### config.mk
export PLATFORM = asap7
export DESIGN_NAME = mem_access_unit_flat
export DESIGN_NICKNAME = d
export VERILOG_FILES = /design/src/rtl/mem_access_unit_pkg.sv /design/src/rtl/mem_access_unit_if.sv /design/src/rtl/mem_lane_align.sv /design/src/rtl/mem_access_unit.sv /design/src/flat_wrapper.sv
export SDC_FILE = /design/constraint.sdc
export NUM_CORES = 1
export LEC_CHECK = 0
export ABC_AREA = 1
export BUFFER_PORTS_ARGS = -buffer_cell BUFx4_ASAP7_75t_R
export CAP_MARGIN = 20
export CELL_PAD_IN_SITES_DETAIL_PLACEMENT = 0
export CELL_PAD_IN_SITES_GLOBAL_PLACEMENT = 1
export CORE_ASPECT_RATIO = 0.9
export CORE_MARGIN = 1.5
export CORE_UTILIZATION = 30
export CORNER = BC
export DETAILED_ROUTE_END_ITERATION = 6
export PLACE_DENSITY = 0.73
export SYNTH_ARGS = -nofsm -noshare
export SYNTH_HDL_FRONTEND = slang
export SYNTH_SLANG_ARGS = --single-unit
### constraint.sdc
# times in ps, capacitances in fF
create_clock -name clk -period 220 [get_ports clk]
set_input_delay 33 -clock clk [delete_from_list [all_inputs] [get_ports clk]]
set_output_delay 33 -clock clk [all_outputs]
set_load 5 [all_outputs]
### src/rtl/mem_access_unit_pkg.sv
// rtl/mem_access_unit_pkg.sv - shared encodings and decode helpers for the MEM-stage access unit
package mem_access_unit_pkg;

    localparam int DATAWIDTH = 32;

    localparam logic [2:0] F3_LB  = 3'd0;
    localparam logic [2:0] F3_LH  = 3'd1;
    localparam logic [2:0] F3_LW  = 3'd2;
    localparam logic [2:0] F3_LBU = 3'd4;
    localparam logic [2:0] F3_LHU = 3'd5;
    localparam logic [2:0] F3_SB  = 3'd0;
    localparam logic [2:0] F3_SH  = 3'd1;
    localparam logic [2:0] F3_SW  = 3'd2;

    typedef enum logic [1:0] {
        ST_IDLE = 2'd0,
        ST_REQ  = 2'd1,
        ST_RESP = 2'd2,
        ST_DONE = 2'd3
    } mau_state_t;

    function automatic logic f3_illegal(input logic [2:0] f3, input logic is_load);
        if (is_load)
            return !(f3 == F3_LB || f3 == F3_LH || f3 == F3_LW || f3 == F3_LBU || f3 == F3_LHU);
        return !(f3 == F3_SB || f3 == F3_SH || f3 == F3_SW);
    endfunction

    // f3[1:0] is the access size for both signed and unsigned loads
    function automatic logic addr_misaligned(input logic [2:0] f3, input logic [1:0] lo);
        case (f3[1:0])
            2'b01:   return lo[0];
            2'b10:   return lo != 2'b00;
            default: return 1'b0;
        endcase
    endfunction

endpackage

### src/rtl/mem_access_unit_if.sv
// rtl/mem_access_unit_if.sv - data-memory request/response bus between the access unit and memory
interface mem_access_unit_if #(
    parameter int DW = mem_access_unit_pkg::DATAWIDTH
);
    logic          dmem_req;
    logic          dmem_we;
    logic [DW-1:0] dmem_addr;
    logic [3:0]    dmem_wstrb;
    logic [DW-1:0] dmem_wdata;
    logic          dmem_gnt;
    logic          dmem_rvalid;
    logic [DW-1:0] dmem_rdata;

    modport master (
        output dmem_req, dmem_we, dmem_addr, dmem_wstrb, dmem_wdata,
        input  dmem_gnt, dmem_rvalid, dmem_rdata
    );

    modport slave (
        input  dmem_req, dmem_we, dmem_addr, dmem_wstrb, dmem_wdata,
        output dmem_gnt, dmem_rvalid, dmem_rdata
    );
endinterface

### src/rtl/mem_lane_align.sv
// rtl/mem_lane_align.sv - store lane replication/strobes and load byte/half extract with extension
module mem_lane_align
    import mem_access_unit_pkg::*;
#(
    parameter int DW = DATAWIDTH
) (
    input  logic [2:0]    st_func3,
    input  logic [1:0]    st_addr_lo,
    input  logic [DW-1:0] st_data,
    output logic [3:0]    wstrb,
    output logic [DW-1:0] wdata,
    input  logic [2:0]    ld_func3,
    input  logic [1:0]    ld_addr_lo,
    input  logic [DW-1:0] rdata,
    output logic [DW-1:0] ld_data
);

    logic [7:0]  byte_v;
    logic [15:0] half_v;

    always_comb begin
        wstrb = 4'hF;
        wdata = st_data;
        case (st_func3[1:0])
            2'b00: begin
                wstrb = 4'b0001 << st_addr_lo;
                wdata = {4{st_data[7:0]}};
            end
            2'b01: begin
                wstrb = 4'b0011 << st_addr_lo;
                wdata = {2{st_data[15:0]}};
            end
            default: ;
        endcase
    end

    always_comb begin
        byte_v = rdata[7:0];
        case (ld_addr_lo)
            2'd1:    byte_v = rdata[15:8];
            2'd2:    byte_v = rdata[23:16];
            2'd3:    byte_v = rdata[31:24];
            default: ;
        endcase
        half_v = ld_addr_lo[1] ? rdata[31:16] : rdata[15:0];
    end

    // func3[2] selects zero extension (lbu/lhu)
    always_comb begin
        ld_data = rdata;
        case (ld_func3[1:0])
            2'b00:   ld_data = ld_func3[2] ? {{(DW-8){1'b0}}, byte_v}
                                           : {{(DW-8){byte_v[7]}}, byte_v};
            2'b01:   ld_data = ld_func3[2] ? {{(DW-16){1'b0}}, half_v}
                                           : {{(DW-16){half_v[15]}}, half_v};
            default: ;
        endcase
    end

endmodule

### src/rtl/mem_access_unit.sv
// rtl/mem_access_unit.sv - MEM-stage data-memory access FSM gating the EX/MEM release
module mem_access_unit
    import mem_access_unit_pkg::*;
#(
    parameter int DW      = DATAWIDTH,
    parameter int TIMEOUT = 255
) (
    input  logic          clk,
    input  logic          rst_n,
    input  logic          stage_valid,
    input  logic          stage_fire,
    input  logic [DW-1:0] in_ALU_res,
    input  logic [DW-1:0] in_Rd_data2,
    input  logic [2:0]    in_func3,
    input  logic          in_L_type,
    input  logic          in_S_type,
    output logic          pipe_ready_go,
    output logic [DW-1:0] load_data,
    output logic          misalign,
    output logic          bus_err,
    mem_access_unit_if.master dmem
);

    localparam logic [15:0] TMO = 16'(TIMEOUT);

    mau_state_t    state_q, state_d;
    logic [15:0]   cnt_q;
    logic [DW-1:0] addr_q;
    logic [DW-1:0] wdata_q;
    logic [3:0]    wstrb_q;
    logic          we_q;
    logic [2:0]    func3_q;
    logic [1:0]    lo_q;
    logic [DW-1:0] load_data_q;
    logic          bus_err_q;

    logic          mem_op;
    logic          is_store;
    logic          req_err;
    logic          capture;
    logic          timeout_hit;
    logic          timeout_fire;
    logic [3:0]    lane_wstrb;
    logic [DW-1:0] lane_wdata;
    logic [DW-1:0] lane_ld;

    assign mem_op   = in_L_type | in_S_type;
    assign is_store = in_S_type & ~in_L_type;
    assign req_err  = f3_illegal(in_func3, in_L_type) | addr_misaligned(in_func3, in_ALU_res[1:0]);
    assign capture  = (state_q == ST_IDLE) && stage_valid && mem_op && !req_err && !stage_fire;

    assign timeout_hit  = (TIMEOUT != 0) && (cnt_q == TMO - 16'd1);
    // a grant or response arriving on the last allowed cycle still wins
    assign timeout_fire = timeout_hit &&
                          (((state_q == ST_REQ)  && !dmem.dmem_gnt) ||
                           ((state_q == ST_RESP) && !dmem.dmem_rvalid));

    mem_lane_align #(.DW(DW)) u_lane (
        .st_func3   (in_func3),
        .st_addr_lo (in_ALU_res[1:0]),
        .st_data    (in_Rd_data2),
        .wstrb      (lane_wstrb),
        .wdata      (lane_wdata),
        .ld_func3   (func3_q),
        .ld_addr_lo (lo_q),
        .rdata      (dmem.dmem_rdata),
        .ld_data    (lane_ld)
    );

    always_comb begin
        state_d       = state_q;
        pipe_ready_go = 1'b0;
        misalign      = 1'b0;
        case (state_q)
            ST_IDLE: begin
                if (stage_valid) begin
                    if (!mem_op) begin
                        pipe_ready_go = 1'b1;
                    end else if (req_err) begin
                        misalign      = 1'b1;
                        pipe_ready_go = 1'b1;
                    end else if (!stage_fire) begin
                        state_d = ST_REQ;
                    end
                end
            end
            ST_REQ: begin
                if (dmem.dmem_gnt)   state_d = ST_RESP;
                else if (timeout_hit) state_d = ST_DONE;
            end
            ST_RESP: begin
                if (dmem.dmem_rvalid) state_d = ST_DONE;
                else if (timeout_hit)  state_d = ST_DONE;
            end
            ST_DONE: begin
                pipe_ready_go = 1'b1;
                if (stage_fire) state_d = ST_IDLE;
            end
            default: state_d = ST_IDLE;
        endcase
    end

    always_ff @(posedge clk or negedge rst_n) begin
        if (!rst_n) begin
            state_q     <= ST_IDLE;
            cnt_q       <= '0;
            addr_q      <= '0;
            wdata_q     <= '0;
            wstrb_q     <= '0;
            we_q        <= 1'b0;
            func3_q     <= '0;
            lo_q        <= '0;
            load_data_q <= '0;
            bus_err_q   <= 1'b0;
        end else begin
            state_q <= state_d;
            cnt_q   <= ((state_q == ST_REQ) || (state_q == ST_RESP)) ? cnt_q + 16'd1 : 16'd0;
            if (capture) begin
                addr_q  <= {in_ALU_res[DW-1:2], 2'b00};
                wdata_q <= lane_wdata;
                wstrb_q <= is_store ? lane_wstrb : 4'h0;
                we_q    <= is_store;
                func3_q <= in_func3;
                lo_q    <= in_ALU_res[1:0];
            end
            if ((state_q == ST_RESP) && dmem.dmem_rvalid)
                load_data_q <= we_q ? '0 : lane_ld;
            else if (timeout_fire)
                load_data_q <= '0;
            if (timeout_fire)
                bus_err_q <= 1'b1;
            else if ((state_q == ST_DONE) && stage_fire)
                bus_err_q <= 1'b0;
        end
    end

    assign dmem.dmem_req   = (state_q == ST_REQ);
    assign dmem.dmem_we    = (state_q == ST_REQ) && we_q;
    assign dmem.dmem_wstrb = (state_q == ST_REQ) ? wstrb_q : 4'h0;
    assign dmem.dmem_addr  = addr_q;
    assign dmem.dmem_wdata = wdata_q;
    assign load_data       = load_data_q;
    assign bus_err         = bus_err_q;

endmodule
### src/flat_wrapper.sv
// flat-port wrapper written by rule: the top's interface ports become plain ports
module mem_access_unit_flat import mem_access_unit_pkg::*;
#(
    parameter int DW      = DATAWIDTH,
    parameter int TIMEOUT = 255
)
  (clk, rst_n, stage_valid, stage_fire, in_ALU_res, in_Rd_data2, in_func3, in_L_type, in_S_type, pipe_ready_go, load_data, misalign, bus_err, dmem_dmem_req, dmem_dmem_we, dmem_dmem_addr, dmem_dmem_wstrb, dmem_dmem_wdata, dmem_dmem_gnt, dmem_dmem_rvalid, dmem_dmem_rdata);
  mem_access_unit_if #(.DW(DW)) dmem_i ();
  input  logic clk;
  input  logic rst_n;
  input  logic stage_valid;
  input  logic stage_fire;
  input  logic [DW-1:0] in_ALU_res;
  input  logic [DW-1:0] in_Rd_data2;
  input  logic [2:0] in_func3;
  input  logic in_L_type;
  input  logic in_S_type;
  output logic pipe_ready_go;
  output logic [DW-1:0] load_data;
  output logic misalign;
  output logic bus_err;
  output wire logic [$bits(dmem_i.dmem_req)-1:0] dmem_dmem_req;
  output wire logic [$bits(dmem_i.dmem_we)-1:0] dmem_dmem_we;
  output wire logic [$bits(dmem_i.dmem_addr)-1:0] dmem_dmem_addr;
  output wire logic [$bits(dmem_i.dmem_wstrb)-1:0] dmem_dmem_wstrb;
  output wire logic [$bits(dmem_i.dmem_wdata)-1:0] dmem_dmem_wdata;
  input wire logic [$bits(dmem_i.dmem_gnt)-1:0] dmem_dmem_gnt;
  input wire logic [$bits(dmem_i.dmem_rvalid)-1:0] dmem_dmem_rvalid;
  input wire logic [$bits(dmem_i.dmem_rdata)-1:0] dmem_dmem_rdata;
  assign dmem_dmem_req = dmem_i.dmem_req;
  assign dmem_dmem_we = dmem_i.dmem_we;
  assign dmem_dmem_addr = dmem_i.dmem_addr;
  assign dmem_dmem_wstrb = dmem_i.dmem_wstrb;
  assign dmem_dmem_wdata = dmem_i.dmem_wdata;
  assign dmem_i.dmem_gnt = dmem_dmem_gnt;
  assign dmem_i.dmem_rvalid = dmem_dmem_rvalid;
  assign dmem_i.dmem_rdata = dmem_dmem_rdata;
  mem_access_unit #(.DW(DW), .TIMEOUT(TIMEOUT)) u_core (.clk(clk), .rst_n(rst_n), .stage_valid(stage_valid), .stage_fire(stage_fire), .in_ALU_res(in_ALU_res), .in_Rd_data2(in_Rd_data2), .in_func3(in_func3), .in_L_type(in_L_type), .in_S_type(in_S_type), .pipe_ready_go(pipe_ready_go), .load_data(load_data), .misalign(misalign), .bus_err(bus_err), .dmem(dmem_i));
endmodule
### asap7_excerpts/config.mk
# Some lines of asap7/config.mk
# The design's config.mk overrides what is set with ?=.
export DONT_USE_CELLS          = *x1p*_ASAP7* *xp*_ASAP7*
export DONT_USE_CELLS          += SDF* ICG*
export PLACE_DENSITY ?= 0.60
export MIN_ROUTING_LAYER       ?= M2
export MIN_CLK_ROUTING_LAYER   ?= M4
export MAX_ROUTING_LAYER       ?= M7
### asap7_excerpts/tech.lef
# Some lines of asap7/lef/asap7_tech_1x_201209.lef
LAYER M1
  TYPE ROUTING ;
  DIRECTION VERTICAL ;
  PITCH 0.036 ;
  WIDTH 0.018 ;
END M1
LAYER M2
  TYPE ROUTING ;
  DIRECTION HORIZONTAL ;
  WIDTH 0.018 ;
  PITCH 0.045 0.036 ;
END M2
LAYER M3
  TYPE ROUTING ;
  DIRECTION VERTICAL ;
  PITCH 0.036 ;
  WIDTH 0.018 ;
END M3
LAYER M4
  TYPE ROUTING ;
  DIRECTION HORIZONTAL ;
  PITCH 0.048 ;
  WIDTH 0.024 ;
END M4
LAYER M5
  TYPE ROUTING ;
  DIRECTION VERTICAL ;
  PITCH 0.048 ;
  WIDTH 0.024 ;
END M5
LAYER M6
  TYPE ROUTING ;
  DIRECTION HORIZONTAL ;
  PITCH 0.064 ;
  WIDTH 0.032 ;
END M6
LAYER M7
  TYPE ROUTING ;
  DIRECTION VERTICAL ;
  PITCH 0.064 ;
  WIDTH 0.032 ;
  TYPE ROUTING ;
  DIRECTION VERTICAL ;
END M7
# Some lines of asap7/lef/asap7sc7p5t_28_R_1x_220121a.lef
SITE asap7sc7p5t
  CLASS CORE ;
  SIZE 0.054 BY 0.270 ;
END asap7sc7p5t
### asap7_excerpts/setRC.tcl
# Some lines of asap7/setRC.tcl
# kohm/um and fF/um, for estimates until the routed wires are extracted.
set_layer_rc -layer M2 -resistance 4.62311E-02 -capacitance 1.84542E-01
set_layer_rc -layer M3 -resistance 3.63251E-02 -capacitance 1.53955E-01
set_layer_rc -layer M4 -resistance 2.03083E-02 -capacitance 1.89434E-01
set_layer_rc -layer M5 -resistance 1.93005E-02 -capacitance 1.71593E-01
set_layer_rc -layer M6 -resistance 1.18619E-02 -capacitance 1.76146E-01
set_layer_rc -layer M7 -resistance 1.25311E-02 -capacitance 1.47030E-01
set_wire_rc -signal -resistance 3.23151E-02 -capacitance 1.73323E-01
set_wire_rc -clock -resistance 5.13971E-02 -capacitance 1.44549E-01
### asap7_excerpts/cells.lib
/* Parts of the Liberty data used for synthesis and timing (excerpt, values as in the source).
   Cells: for some kinds of gate, the type with the most instances after synthesis of run 1. Some
   cells of the worst setup path after synthesis of run 1 are included. Delay tables are given for
   some arcs of that path, cut to the rows and columns near its slews and loads. Units and nominal
   conditions, the same in each file, are given once. Everything else is left out. */
/* asap7/lib/NLDM/asap7sc7p5t_AO_RVT_FF_nldm_211120.lib.gz */
library (asap7sc7p5t_AO_RVT_FF_nldm_211120) {
  delay_model : table_lookup;
  capacitive_load_unit (1,ff);
  leakage_power_unit : "1pW";
  time_unit : "1ps";
  voltage_unit : "1V";
  nom_temperature : 0;
  nom_voltage : 0.77;
  operating_conditions (PVT_0P77V_0C) {
    process : 1;
    temperature : 0;
    voltage : 0.77;
  }
  lu_table_template (delay_template_7x7_x1) {
    variable_1 : input_net_transition;
    variable_2 : total_output_net_capacitance;
  }
  cell (AOI21x1_ASAP7_75t_R) {
    area : 0.11664;
    pin (Y) {
      direction : output;
      function : "(!A1 * !B) + (!A2 * !B)";
      timing () {
        related_pin : "A1";
        timing_sense : negative_unate;
        timing_type : combinational;
        cell_rise (delay_template_7x7_x1) {
          index_1 ("5, 10");
          index_2 ("5.76, 11.52");
          values ( \
            "20.1556, 34.7842", \
            "21.3279, 36.0135" \
          );
        }
      }
    }
    pin (A1) {
      direction : input;
      capacitance : 1.23979;
    }
    pin (A2) {
      direction : input;
      capacitance : 1.08977;
    }
    pin (B) {
      direction : input;
      capacitance : 1.24162;
    }
  }
}
/* asap7/lib/NLDM/asap7sc7p5t_INVBUF_RVT_FF_nldm_220122.lib.gz */
library (asap7sc7p5t_INVBUF_RVT_FF_nldm_211120) {
  lu_table_template (delay_template_7x7_x1) {
    variable_1 : input_net_transition;
    variable_2 : total_output_net_capacitance;
  }
  cell (BUFx12f_ASAP7_75t_R) {
    area : 0.26244;
    pin (Y) {
      direction : output;
      function : "A";
      timing () {
        related_pin : "A";
        timing_sense : positive_unate;
        timing_type : combinational;
        cell_fall (delay_template_7x7_x1) {
          index_1 ("10, 20, 40, 80");
          index_2 ("5.76, 11.52, 23.04");
          values ( \
            "13.8548, 15.603, 18.5397", \
            "16.8647, 18.6264, 21.5805", \
            "21.2243, 23.0763, 26.1282", \
            "27.3667, 29.3252, 32.5475" \
          );
        }
      }
    }
    pin (A) {
      direction : input;
      capacitance : 2.60175;
    }
  }
  cell (INVx1_ASAP7_75t_R) {
    area : 0.04374;
    leakage_power () {
      value : 32.6162;
    }
    pin (Y) {
      direction : output;
      function : "!A";
      timing () {
        related_pin : "A";
        timing_sense : negative_unate;
        timing_type : combinational;
        cell_fall (delay_template_7x7_x1) {
          index_1 ("40, 80, 160");
          index_2 ("1.44, 2.88");
          values ( \
            "13.0167, 18.6943", \
            "16.525, 24.021", \
            "20.6049, 30.6629" \
          );
        }
      }
    }
    pin (A) {
      direction : input;
      capacitance : 0.683716;
    }
  }
}
/* asap7/lib/NLDM/asap7sc7p5t_OA_RVT_FF_nldm_211120.lib.gz */
library (asap7sc7p5t_OA_RVT_FF_nldm_211120) {
  cell (OAI21x1_ASAP7_75t_R) {
    area : 0.11664;
    leakage_power () {
      value : 91.5746;
    }
    pin (Y) {
      direction : output;
      function : "(!A1 * !A2) + (!B)";
    }
    pin (A1) {
      direction : input;
      capacitance : 1.23921;
    }
    pin (A2) {
      direction : input;
      capacitance : 1.07892;
    }
    pin (B) {
      direction : input;
      capacitance : 1.37889;
    }
  }
}
/* asap7/lib/NLDM/asap7sc7p5t_SIMPLE_RVT_FF_nldm_211120.lib.gz */
library (asap7sc7p5t_SIMPLE_RVT_FF_nldm_250407) {
  lu_table_template (delay_template_7x7) {
    variable_1 : input_net_transition;
    variable_2 : total_output_net_capacitance;
  }
  cell (NAND2x1_ASAP7_75t_R) {
    area : 0.08748;
    cell_leakage_power : 73.0228;
    leakage_power () {
      value : 73.0228;
    }
    pin (Y) {
      direction : output;
      function : "(!A) + (!B)";
      timing () {
        related_pin : "B";
        timing_sense : negative_unate;
        timing_type : combinational;
        cell_fall (delay_template_7x7) {
          index_1 ("20, 40");
          index_2 ("0.72, 1.44, 2.88");
          values ( \
            "7.52647, 9.95867, 13.8238", \
            "9.01385, 12.2779, 17.3905" \
          );
        }
      }
    }
    pin (A) {
      direction : input;
      capacitance : 1.07898;
    }
    pin (B) {
      direction : input;
      capacitance : 1.08055;
    }
  }
}
/* asap7/lib/NLDM/asap7sc7p5t_SEQ_RVT_FF_nldm_220123.lib */
library (asap7sc7p5t_SEQ_RVT_FF_nldm_220123) {
  lu_table_template (delay_template_7x7) {
    variable_1 : input_net_transition;
    variable_2 : total_output_net_capacitance;
  }
  cell (DFFASRHQNx1_ASAP7_75t_R) {
    area : 0.37908;
    leakage_power () {
      value : 190.671;
    }
    pin (QN) {
      direction : output;
      function : "IQN";
      timing () {
        related_pin : "CLK";
        timing_sense : non_unate;
        timing_type : rising_edge;
        cell_rise (delay_template_7x7) {
          index_1 ("5, 10");
          index_2 ("5.76, 11.52");
          values ( \
            "55.9834, 72.4464", \
            "57.5094, 74.0094" \
          );
        }
      }
    }
    pin (CLK) {
      direction : input;
      capacitance : 0.503152;
    }
    pin (D) {
      direction : input;
      capacitance : 0.623429;
    }
    pin (RESETN) {
      direction : input;
      capacitance : 0.802909;
    }
    pin (SETN) {
      direction : input;
      capacitance : 1.16446;
    }
    ff (IQN,IQNN) {
      clear : "!SETN";
      clocked_on : "CLK";
      next_state : "!D";
      preset : "!RESETN";
    }
  }
}
## Use of the excerpt's cells after synthesis of run 1

Instances and area:

| library cell | number | area of all instances (um^2) |
|---|---|---|
| INVx1 | 157 | 6.867 |
| OAI21x1 | 128 | 14.930 |
| DFFASRHQNx1 | 123 | 46.627 |
| NAND2x1 | 123 | 10.760 |
| AOI21x1 | 12 | 1.400 |
| BUFx12f | 8 | 2.100 |
| types not in the excerpt (31) | 335 | 38.608 |
| total | 886 | 121.291 |

## Slew, load and delay along the worst setup path after synthesis of run 1

OpenSTA, ideal clock, no wires.

| start of the path | value |
|---|---|
| path type | flip-flop to flip-flop |
| launch clock arrival | 0.0 ps |

Arcs:

| library cell | arc | edges | slew at the input (ps) | fanout | load capacitance (fF) | cell delay (ps) |
|---|---|---|---|---|---|---|
| DFFASRHQNx1 | CLK to QN | rise to rise | 0.0 | 6 | 6.11 | 55.4 |
| INVx1 | A to Y | rise to fall | 45.8 | 3 | 2.84 | 19.3 |
| NAND2x1 | B to Y | fall to rise | 24.0 | 2 | 1.71 | 14.6 |
| NAND2x1 | B to Y | rise to fall | 22.5 | 4 | 2.52 | 13.3 |
| OA21x2 | B to Y | fall to fall | 17.7 | 2 | 1.71 | 16.9 |
| AOI21x1 | A1 to Y | fall to rise | 8.9 | 8 | 11.04 | 34.5 |
| INVx5 | A to Y | rise to fall | 68.6 | 7 | 9.07 | 17.1 |
| BUFx12f | A to Y | fall to fall | 22.6 | 10 | 10.79 | 19.0 |
| OAI21x1 | A2 to Y | fall to rise | 9.4 | 1 | 0.62 | 8.4 |

| at the end point | value |
|---|---|
| data arrival time | 198.4 ps |
| data required time | 204.7 ps |
| setup slack | 6.3 ps |

==> out/metrics.cfg, run 1 <==
[outcome]
outcome = complete, but fails checks
failed_checks = setup timing

[worst_setup_path]
critical_path_buf_inv_count = 2
timing.critical_path.fanout_max = 4
timing.setup.critical_path_class = flop to output port
cell_by_cell_trace_of_the_critical_path = BUFx3, NOR2x1, AO21x1, BUFx4
critical_path.top_delay_family = flip-flops
cp_data_required_time_ps = 187
critical-path-slowest-cell = DFFASRHQNx1
critical_path_depth = 4
worst_setup_path_end_kind = output port
start_kind = flop
ff2ff_path_depth = 7
worstPathArrival_ps = 189
crit_path_max_incr_delay_ps = 51

[placed_design]
gp_congestion = 0.536
detailedPlacementHpwl_um = 2440
pre_cts_ws_ps = 9.48
io_buffers = 209
dpl_cell_area_um2 = 151

[yosys]
synth_top_cell_by_area = DFFASRHQNx1
synth_seq_area_share_pct = 38.4
synth.top_cells.by_count = INVx1 (157), OAI21x1 (128), DFFASRHQNx1 (123), NAND2x1 (123), NAND3x1 (73)
share_of_async_settable_or_async_resettable_flops_after_synthesis_pct = 100
post_synth_main_area_contributors = DFFASRHQNx1 (38%), OAI21x1 (12%), NAND3x1 (9.7%)
netlist.area_leader.share_pct = 38.4
synth_seq_cells = 123
most_used_flip_flop_cell_after_synthesis = DFFASRHQNx1
synthCells = 886
synth.distinct_cells = 37
post_synthesis_area_per_instance_um2 = 0.137
synthesis.yosys.warnings = 1
synthMostInstantiatedCell = INVx1
netlist_area_um2 = 121

[global_routing]
grt_use_total_pct = 7.22
maximum_number_of_pins_on_one_net_before_global_route_repair = 42
vias_in_the_first_global_route = 8729
grt_pass1_wl_um = 4840
grt.overflow.total = 0

[routing]
finalWirelength_um = 3150
drt_first_pass_iters = 4
detail-route-antenna-nets = 0
post_drt_wl_per_cell_um = 2.11
drt_initial_violations = 158
detailroute.via_count = 9280
drc = 0
routed_via_density = 6.23

[power]
max-vdd-ir-drop_v = 0.0114
share_seq_of_total_power_pct = 24.6
power_frac_comb_pct = 59.4
power_density_mw_per_mm2 = 35500
p_clk_share_pct = 16.0
p_leak_nw = 87.2
net_load_switching_power_w = 0.00270
internal_dissipation_w = 0.00314
power_switching_share_pct = 46.2

[min_path]
path_class_of_the_lowest_slack_min_delay_path = input port to flop
hold_depth = 5

[die]
die-area_um2 = 534
core_um2 = 400
die_h_um = 22.1
std_cell_rows = 70
starting_utilization_of_the_core_area_pct = 30.3
ioPinCount = 212
chipWidth_um = 24.2

[cts]
clk_pin_slew_ps = 12
root_buffer = BUFx4
tritoncts = done
cts-buffers-inserted = 17
cts-root-to-sink-buffers = 2
ctsHtreeMaxLevel = 4
clock-sinks = 123
clk_latency_ps = 63

[sta]
final-setup-viol-count = 3
grt_setup_unrepaired = yes
period_needed_ps = 222
worst_slew_margin_rel_pct = 68.1
worstMarginPinSlew_ps = 102
worst_clock_skew_ps = 3.54
final.period_utilization_pct = 101
fin_ws_ps = -2.04
max_freq_mhz = 4500
finalHoldViolCount = 0
finalMaxSlewViolations = 0
holdWs_ps = 4.23

[final_layout]
layout-area-overhead-vs-synth_pct = 35.4
fin_area_um2 = 164
antenna_cells = 0
final_net_count = 1444
layout-drive-gt1-share_pct = 36.7
fillers = 1974

[run]
drv_cap = 0

## power by group through the flow
stage	Clock [W]	Combinational (W)	Sequential, W
2_1_floorplan	0	0.00251	0.00143
3_3_place_gp	0	0.00338	0.00145
3_5_place_dp	0	0.00339	0.00145
4_1_cts	0.000955	0.00349	0.00144
5_1_grt	0.000983	0.00363	0.00145
6_report	0.000932	0.00347	0.00144
## through the flow
step           total power [W]  util [%]  setup TNS, ps  cells
2_1_floorplan          0.00394         -              0   1009
3_3_place_gp           0.00484      37.8              0   1357
3_5_place_dp           0.00485      37.8              0   1357
4_1_cts                0.00588      40.9          -26.7   1486
5_1_grt                0.00606      41.1          -83.4   1490
6_report               0.00584      41.1          -3.88   1490
## cell families after synthesis
| family | synth area share, % |
|---|---|
| simple gates | 30.3 |
| compound gates | 20.0 |
| buf+inv | 11.1 |
| flops | 38.4 |
| other cells | 0.0721 |
## sequential cells by signal, summed over array words and instances (netlist names)
signal and count:
u_core.wstrb_q 4, u_core.dmem.dmem_addr 30, u_core.lo_q 2, u_core.load_data 32
u_core.func3_q 3, u_core.dmem.dmem_wdata 32, u_core.we_q 1, u_core.bus_err 1
u_core.cnt_q 16, u_core.state_q 2
## path summary, 6_finish.rpt
| path | from | endpoint | slack, ps |
|---|---|---|---|
| max | u_core.state_q[0]$_DFFE_PN0P_ | pipe_ready_go | -2 |
| min | dmem_dmem_rdata[18] | u_core.load_data[18]$_DFFE_PN0P_ | 4 |
| max reg2reg | u_core.state_q[0]$_DFFE_PN0P_ | u_core.load_data[24]$_DFFE_PN0P_ | 9 |
| min reg2reg | u_core.load_data[3]$_DFFE_PN0P_ | u_core.load_data[3]$_DFFE_PN0P_ | 38 |
| max in group asynchronous | rst_n | u_core.dmem.dmem_wdata[29]$_DFFE_PN0P_ | 151 |
| min in group asynchronous | rst_n | u_core.load_data[23]$_DFFE_PN0P_ | 7 |
## per-layer routing
layer	vias to the layer above	routed length (µm)	GRT usage (%)
M4	113	339	3.47
M1	3567	-	-
M3	497	1460	13.7
M5	0	106	1.78
M6	0	0	0
M2	5103	1250	16.5
M7	-	0	0
## worst min-delay path, cell delays in order
cell and delay, ps:
BUFx4 16, INVx1 7, NOR2x1 8, OAI21x1 9, NAND2x1 6
## cell usage in the layout, fill, tap and decap left out, types with 2 or more instances in the layout
| master | netlist | routed |
|---|---|---|
| AND2x2 | 49 | 48 |
| AND3x1 | 10 | 10 |
| AO21x1 | 37 | 37 |
| AO221x1 | 8 | 8 |
| AO22x1 | 7 | 7 |
| AOI21x1 | 12 | 12 |
| AOI22x1 | 2 | 2 |
| BUFx10 | 1 | 16 |
| BUFx2 | 21 | 96 |
| BUFx3 | 7 | 38 |
| BUFx4 | 0 | 203 |
| BUFx6f | 11 | 25 |
| BUFx8 | 0 | 3 |
| DFFASRHQNx1 | 123 | 123 |
| INVx1 | 157 | 155 |
| INVx2 | 3 | 4 |
| INVx3 | 1 | 7 |
| INVx4 | 0 | 2 |
| INVx5 | 1 | 3 |
| NAND2x1 | 123 | 123 |
| NAND2x2 | 20 | 20 |
| NAND3x1 | 73 | 73 |
| NAND3x2 | 3 | 3 |
| NOR2x1 | 48 | 44 |
| NOR2x2 | 4 | 8 |
| OA21x2 | 16 | 16 |
| OAI21x1 | 128 | 128 |
| OAI22x1 | 2 | 2 |
| TIEHIx1 | 1 | 123 |
| TIELOx1 | 1 | 2 |
## repair_timing
| action | in CTS | in global routing |
|---|---|---|
| hold buffers | 91 | 3 |
| pin swaps | 2 | 0 |
| setup buffers | 6 | 1 |
| setup endpoints to repair | 8 | 8 |
| resized for setup | 18 | 3 |
| hold endpoints to repair | 102 | 3 |
## cell type report
| cell class | instances | area (µm²) | area share, % |
|---|---|---|---|
| tap | 140 | 4.08 | 2.49 |
| clock inverter | 9 | 0.744 | 0.453 |
| timing repair buffer | 359 | 34.4 | 21.0 |
| clock buffer | 23 | 4.27 | 2.60 |
| inverter | 162 | 7.26 | 4.42 |
| multi-input combinational | 549 | 61.4 | 37.4 |
| sequential | 123 | 46.6 | 28.4 |
| tie | 125 | 5.47 | 3.33 |
No activity file was read; power rests on OpenSTA's default activity.
==> run 2, diff against run 1 <==
Settings changed: CORE_MARGIN 1.5 to default.
Clock period 220 ps to 270 ps, I/O delays scaled along.
==> run 2 against run 1 <==
The flow now finishes without violations. Die area fell by 8.5%. First-iteration DRC count increased by 8.2%. Clock-buffer cell count grew 5. Critical path depth down 1. Total power fell by 19%. Largest cell class unchanged.
==> out/metrics.cfg, run 2 (synthesized netlist as in run 1, its figures left out) <==
[worst_setup_path]
start_kind = flop
ff2ff_path_depth = 7  ; unchanged
cell_by_cell_trace_of_the_critical_path = AND3x1, OA211x2, BUFx4
r2r_end = u_core.load_data[18]$_DFFE_PN0P_
cp_data_required_time_ps = 230  ; +43 ps
worst_setup_path_end_kind = output port
timing.setup.critical_path_class = flop to output port
r2r_start = u_core.func3_q[1]$_DFFE_PN0P_
timing.critical_path.from = u_core.state_q[1]$_DFFE_PN0P_
timing.critical_path.fanout_max = 6  ; +2
crit_path_max_incr_delay_ps = 62  ; +11 ps
ff2ff_setup_slack_ps = 37  ; +28 ps
critical-path-slowest-cell = DFFASRHQNx1
worstPathArrival_ps = 201  ; +11 ps

[cts]
buffer_count_from_post_cts_setup_fixing = 0  ; -6
ctsHtreeMaxLevel = 4  ; unchanged
cts.hold.buffers_added = 42  ; -54%
cts-root-to-sink-buffers = 2  ; unchanged
cts-buffers-inserted = 17  ; unchanged
clk_latency_ps = 64  ; about the same
clock-sinks = 123  ; unchanged
tritoncts = done
root_buffer = BUFx4
post_cts_resized = 0  ; -18
clk_pin_slew_ps = 12  ; about the same

[sta]
timing.setup.tns_ps = 0  ; +3.88 ps
worstMarginPinSlew_ps = 135  ; +33.0 ps
grt_setup_unrepaired = no
period_needed_ps = 241
max_freq_mhz = 4150
fin_ws_ps = 29.0  ; +31.0 ps
final-setup-viol-count = 0  ; -3
worst_clock_skew_ps = 4.53  ; +0.987 ps
worst_slew_margin_rel_pct = 57.7  ; -10 points
finalMaxSlewViolations = 0  ; unchanged
finalHoldViolCount = 0  ; unchanged
final.period_utilization_pct = 89.3

[routing]
detailroute.wirelength.m4_um = 306  ; -9.7%
detailroute.via_count = 8877  ; -4.3%
drt_initial_violations = 171  ; +8.2%
finalWirelength_um = 3000  ; -4.7%
detail-route-antenna-nets = 0  ; unchanged
post_drt_wl_per_cell_um = 2.13  ; +0.89%
routed_via_density = 6.30  ; +1.2%
drc = 0  ; unchanged
routedLengthm2_um = 1230  ; -1.4%
top_layer_used = M5
drt_first_pass_iters = 4  ; unchanged
m3WireLength_um = 1360  ; -6.9%

[final_layout]
fillers = 1991  ; +0.86%
layout-drive-gt1-share_pct = 32.3  ; -4.5 points
final-instance-count-excl-fill = 1408  ; -5.5%
layout-area-overhead-vs-synth_pct = 30.0
final_net_count = 1363  ; -5.6%
multi_input_area_um2 = 61.1  ; -0.38%
antenna_cells = 0  ; unchanged
mostFrequentLayoutCell = BUFx4
most-common-layout-cells = BUFx4 (210), INVx1 (156), OAI21x1 (128)
regArea_um2 = 46.6  ; unchanged

[run]
drv_cap = 0  ; unchanged

[outcome]
outcome = complete, no violations

[placed_design]
pre_cts_ws_ps = 35.7  ; +26.2 ps
gp_congestion = 0.550  ; +2.6%
io_buffers = 209  ; unchanged
post-place-cells = 1334  ; -1.7%
detailedPlacementHpwl_um = 2270  ; -6.9%

[power]
power_density_mw_per_mm2 = 30000  ; -16%
max-vdd-ir-drop_v = 0.00904  ; -21%
total_power_w = 0.00472  ; -19%
p_leak_nw = 81.2  ; -6.9%

[die]
core_um2 = 400  ; unchanged
chipWidth_um = 23.2  ; -4.1%
die-area_um2 = 489  ; -8.5%
die_h_um = 21.1  ; -4.5%
starting_utilization_of_the_core_area_pct = 30.3  ; unchanged
std_cell_rows = 70  ; unchanged
ioPinCount = 212  ; unchanged

[global_routing]
vias_in_the_first_global_route = 8468  ; -3.0%
grt_pass1_wl_um = 4630  ; -4.4%
grt_use_total_pct = 7.62  ; +0.40 points
maximum_number_of_pins_on_one_net_before_global_route_repair = 61  ; +45%
grt.overflow.total = 0  ; unchanged

[min_path]
timing.hold.worst_endpoint = u_core.func3_q[0]$_DFFE_PN0P_
path_class_of_the_lowest_slack_min_delay_path = input port to flop
hold_depth = 3  ; -2
hold_path_startpoint = in_func3[0]

==> run 2: how the worst max path moves through the flow <==
stage,endpoint,slack [ps],cells after the start
floorplan,u_core.load_data[10]$_DFFE_PN0P_,56,8
global placement,u_core.dmem.dmem_addr[20]$_DFFE_PN0P_,37,10
detailed placement,u_core.dmem.dmem_addr[20]$_DFFE_PN0P_,36,10
CTS,dmem_dmem_wstrb[0],24,4
finish,misalign,29,3
global route,dmem_dmem_wstrb[0],16,4
==> run 2: report_power, final <==
group | total (W) | switching, W | internal [W]
Sequential | 0.00118 | 0.000147 | 0.00103
Clock | 0.000832 | 0.000297 | 0.000535
Combinational | 0.00271 | 0.00171 | 0.00100
==> run 2: layout make-up <==
type / count / area share, %
clock inverter: 3 / 0.157
multi-input combinational: 549 / 38.8
tap: 140 / 2.59
tie: 125 / 3.47
clock buffer: 28 / 3.31
inverter: 162 / 4.60
timing repair buffer: 278 / 17.5
sequential: 123 / 29.6
==> run 2: metal layers <==
layer	vias to the layer above	global-route usage, %
M5	0	2.13
M6	0	0
M2	4890	18.0
M4	117	3.36
M1	3405	-
M3	465	13.9
M7	-	0
==> run 2: through the flow <==
step	hold slack, ps	instance area, µm²	util, %
floorplan	23.6	127	-
global placement	38.2	149	37.3
detailed placement	38.3	149	37.3
CTS	1.10	158	39.4
global route	1.46	158	39.4
finish	4.26	158	39.4
==> run 2: critical path: cells and delay by family, from the launching register on <==
family / cells / cell delay, ps
compound gates: 1 / 28
simple gates: 1 / 21
flops: 1 / 62
buf+inv: 1 / 22
==> run 3, diff against run 2 <==
Settings changed: ABC_AREA 1 to default, PLACE_DENSITY 0.73 to 0.75.
==> run 3 against run 2 <==
Clock power decreased by 4.9%. Setup slack got worse by 18 ps. Clock-buffer cell count decreased by 4. Non-clock buffer count decreased by 49. Global-route usage increased by 0.14 points. Area after synthesis decreased by 19%. Critical endpoint is now pipe_ready_go. Critical path depth increased by 1. Register-to-register slack improved by 3 ps.
==> out/metrics.cfg, run 3 <==
[sta]
holdWs_ps = 5.36  ; +1.10 ps
finalMaxSlewViolations = 0  ; unchanged
worstMarginPinSlew_ps = 97.8  ; -37.5 ps
final.period_utilization_pct = 95.9  ; +6.7 points
fin_ws_ps = 11.0  ; -18.0 ps
max_freq_mhz = 3860  ; -6.9%
finalHoldViolCount = 0  ; unchanged
grt_setup_unrepaired = no
period_needed_ps = 259  ; +18.0 ps
worst_slew_margin_rel_pct = 69.4  ; +12 points
worst_clock_skew_ps = 4.44  ; -0.0894 ps
final-setup-viol-count = 0  ; unchanged
timing.setup.tns_ps = 0  ; unchanged

[die]
std_cell_rows = 63  ; -10%
die-area_um2 = 402  ; -18%
starting_utilization_of_the_core_area_pct = 30.3  ; about the same
ioPinCount = 212  ; unchanged
core_um2 = 322  ; -19%
chipWidth_um = 21.0  ; -9.3%
die_h_um = 19.1  ; -9.2%

[routing]
finalWirelength_um = 2560  ; -15%
routedLengthm2_um = 1000  ; -19%
detailroute.via_count = 7788  ; -12%
drc = 0  ; unchanged
detail-route-antenna-nets = 0  ; unchanged
drt_first_pass_iters = 4  ; unchanged
post_drt_wl_per_cell_um = 2.19  ; +2.5%
drt_initial_violations = 242  ; +42%
m3WireLength_um = 1100  ; -19%
detailroute.wirelength.m4_um = 347  ; +13%
routed_via_density = 6.66  ; +5.6%

[worst_setup_path]
critical_path.top_delay_family = flip-flops
timing.critical_path.fanout_max = 8  ; +2
cell_by_cell_trace_of_the_critical_path = AND2x2, OA211x2, OR2x2, BUFx4
timing.setup.critical_path_class = flop to output port
worst_setup_path_end_kind = output port
cp_data_required_time_ps = 230  ; about the same
start_kind = flop
crit_path_max_incr_delay_ps = 62  ; about the same
worstPathArrival_ps = 218  ; +18 ps
critical-path-slowest-cell = DFFASRHQNx1
critical_path_buf_inv_count = 1  ; unchanged

[final_layout]
layout-area-overhead-vs-synth_pct = 35.0
antenna_cells = 0  ; unchanged
regArea_um2 = 46.6  ; unchanged
most-common-layout-cells = BUFx4 (210), INVx1 (127), DFFASRHQNx1 (123), TIEHIx1 (123), AO21x1 (77)
mostFrequentLayoutCell = BUFx4
layout-drive-gt1-share_pct = 38.3  ; +6.1 points
multi_input_area_um2 = 42.0  ; -31%
fillers = 1694  ; -15%
final_net_count = 1138  ; -17%

[placed_design]
pre_cts_ws_ps = 45.4  ; +9.74 ps
gp_congestion = 0.550  ; +0.15%
detailedPlacementHpwl_um = 1970  ; -13%
io_buffers = 209  ; unchanged

[yosys]
netlist.area_leader.share_pct = 47.7  ; +9.2 points
post_synth_main_area_contributors = DFFASRHQNx1 (48%), AO21x1 (6.9%), INVx1 (5.7%)
synthesis.yosys.warnings = 1  ; unchanged
synth.distinct_cells = 38  ; +2.7%
synth.top_cells.by_count = INVx1 (127), DFFASRHQNx1 (123), AO21x1 (77)
synthMostInstantiatedCell = INVx1
synth_top_cell_by_area = DFFASRHQNx1
synth_seq_cells = 123  ; unchanged
netlist_area_um2 = 97.8  ; -19%
post_synthesis_area_per_instance_um2 = 0.139  ; +1.2%
share_of_async_settable_or_async_resettable_flops_after_synthesis_pct = 100  ; unchanged
synthCells = 706  ; -20%
synth_seq_area_share_pct = 47.7  ; +9.2 points
most_used_flip_flop_cell_after_synthesis = DFFASRHQNx1

[outcome]
outcome = complete, no violations

[global_routing]
grt_use_total_pct = 7.76  ; +0.14 points
maximum_number_of_pins_on_one_net_before_global_route_repair = 46  ; -25%
vias_in_the_first_global_route = 7091  ; -16%
grt.overflow.total = 0  ; unchanged
grt_pass1_wl_um = 3850  ; -17%

[cts]
ctsHtreeMaxLevel = 4  ; unchanged
clock-sinks = 123  ; unchanged
clk_latency_ps = 63  ; -2 ps
post_cts_resized = 0  ; unchanged
root_buffer = BUFx4
clk_pin_slew_ps = 11  ; about the same
tritoncts = done
cts-root-to-sink-buffers = 2  ; unchanged
cts-buffers-inserted = 17  ; unchanged

[run]
drv_cap = 0  ; unchanged

[min_path]
path_class_of_the_lowest_slack_min_delay_path = input port to async pin

[power]
power_density_mw_per_mm2 = 30600  ; +2.3%
p_leak_nw = 69.1  ; -15%
max-vdd-ir-drop_v = 0.00760  ; -16%

run 3: cell families (layout without fill, tap and decap cells):
group	after synthesis	count (layout)	share of synthesized area [%]
AOI/OAI and AO/OA	229	229	26.3
other	2	125	0.0894
xor gates and xnor gates	3	3	0.492
DFF	123	123	47.7
and+or+nand+nor	175	175	16.2
buffers and inverters	174	389	9.26
run 3: worst paths after layout:
check,startpoint,to,slack (ps),cells after the start
worst max-delay path,u_core.state_q[0]$_DFFE_PN0P_,pipe_ready_go,11,4
worst min-delay path,rst_n,u_core.load_data[10]$_DFFE_PN0P_,5,2
worst max register to register,u_core.state_q[0]$_DFFE_PN0P_,u_core.load_data[30]$_DFFE_PN0P_,41,6
worst min register to register,u_core.load_data[9]$_DFFE_PN0P_,u_core.load_data[9]$_DFFE_PN0P_,39,1
max in group asynchronous,rst_n,u_core.dmem.dmem_addr[19]$_DFFE_PN0P_,180,3
min in group clk,in_ALU_res[4],u_core.dmem.dmem_addr[4]$_DFFE_PN0P_,7,3
run 3: power by group:
part	leakage [nW]	switching [W]	internal (W)
sequential	13.6	0.000189	0.00101
combinational	50.6	0.00112	0.000936
clock	4.83	0.000300	0.000491
total	69.1	0.00161	0.00243
run 3: layer usage:
layer	global-route usage [%]	vias to the layer above	share of wire, %
M1	-	2898	-
M2	18.0	4279	39
M3	13.6	499	43
M4	4.47	112	14
M5	2.47	0	4.2
M6	0	0	0
M7	0	-	0
run 3: final cells by class:
class | count | share of cell area [%]
tap | 126 | 2.78
clock buffer | 24 | 3.50
multi-input combinational | 407 | 31.8
timing repair buffer | 229 | 17.7
clock inverter | 8 | 0.497
tie | 125 | 4.14
inverter | 128 | 4.25
sequential | 123 | 35.3
run 3: metrics by stage:
stage | power (W) | instances | area, µm² | util (%)
floorplan | 0.00263 | 829 | 103 | -
global placement | 0.00327 | 1135 | 127 | 39.2
detailed placement | 0.00328 | 1135 | 127 | 39.2
CTS | 0.00407 | 1169 | 132 | 40.9
global route | 0.00418 | 1170 | 132 | 40.9
finish | 0.00405 | 1170 | 132 | 40.9
run 3: what timing repair did:
action	in CTS	in global routing
endpoints found under the hold margin	44	1
setup endpoints to repair	0	0
setup buffers	0	0
hold buffers	2	1
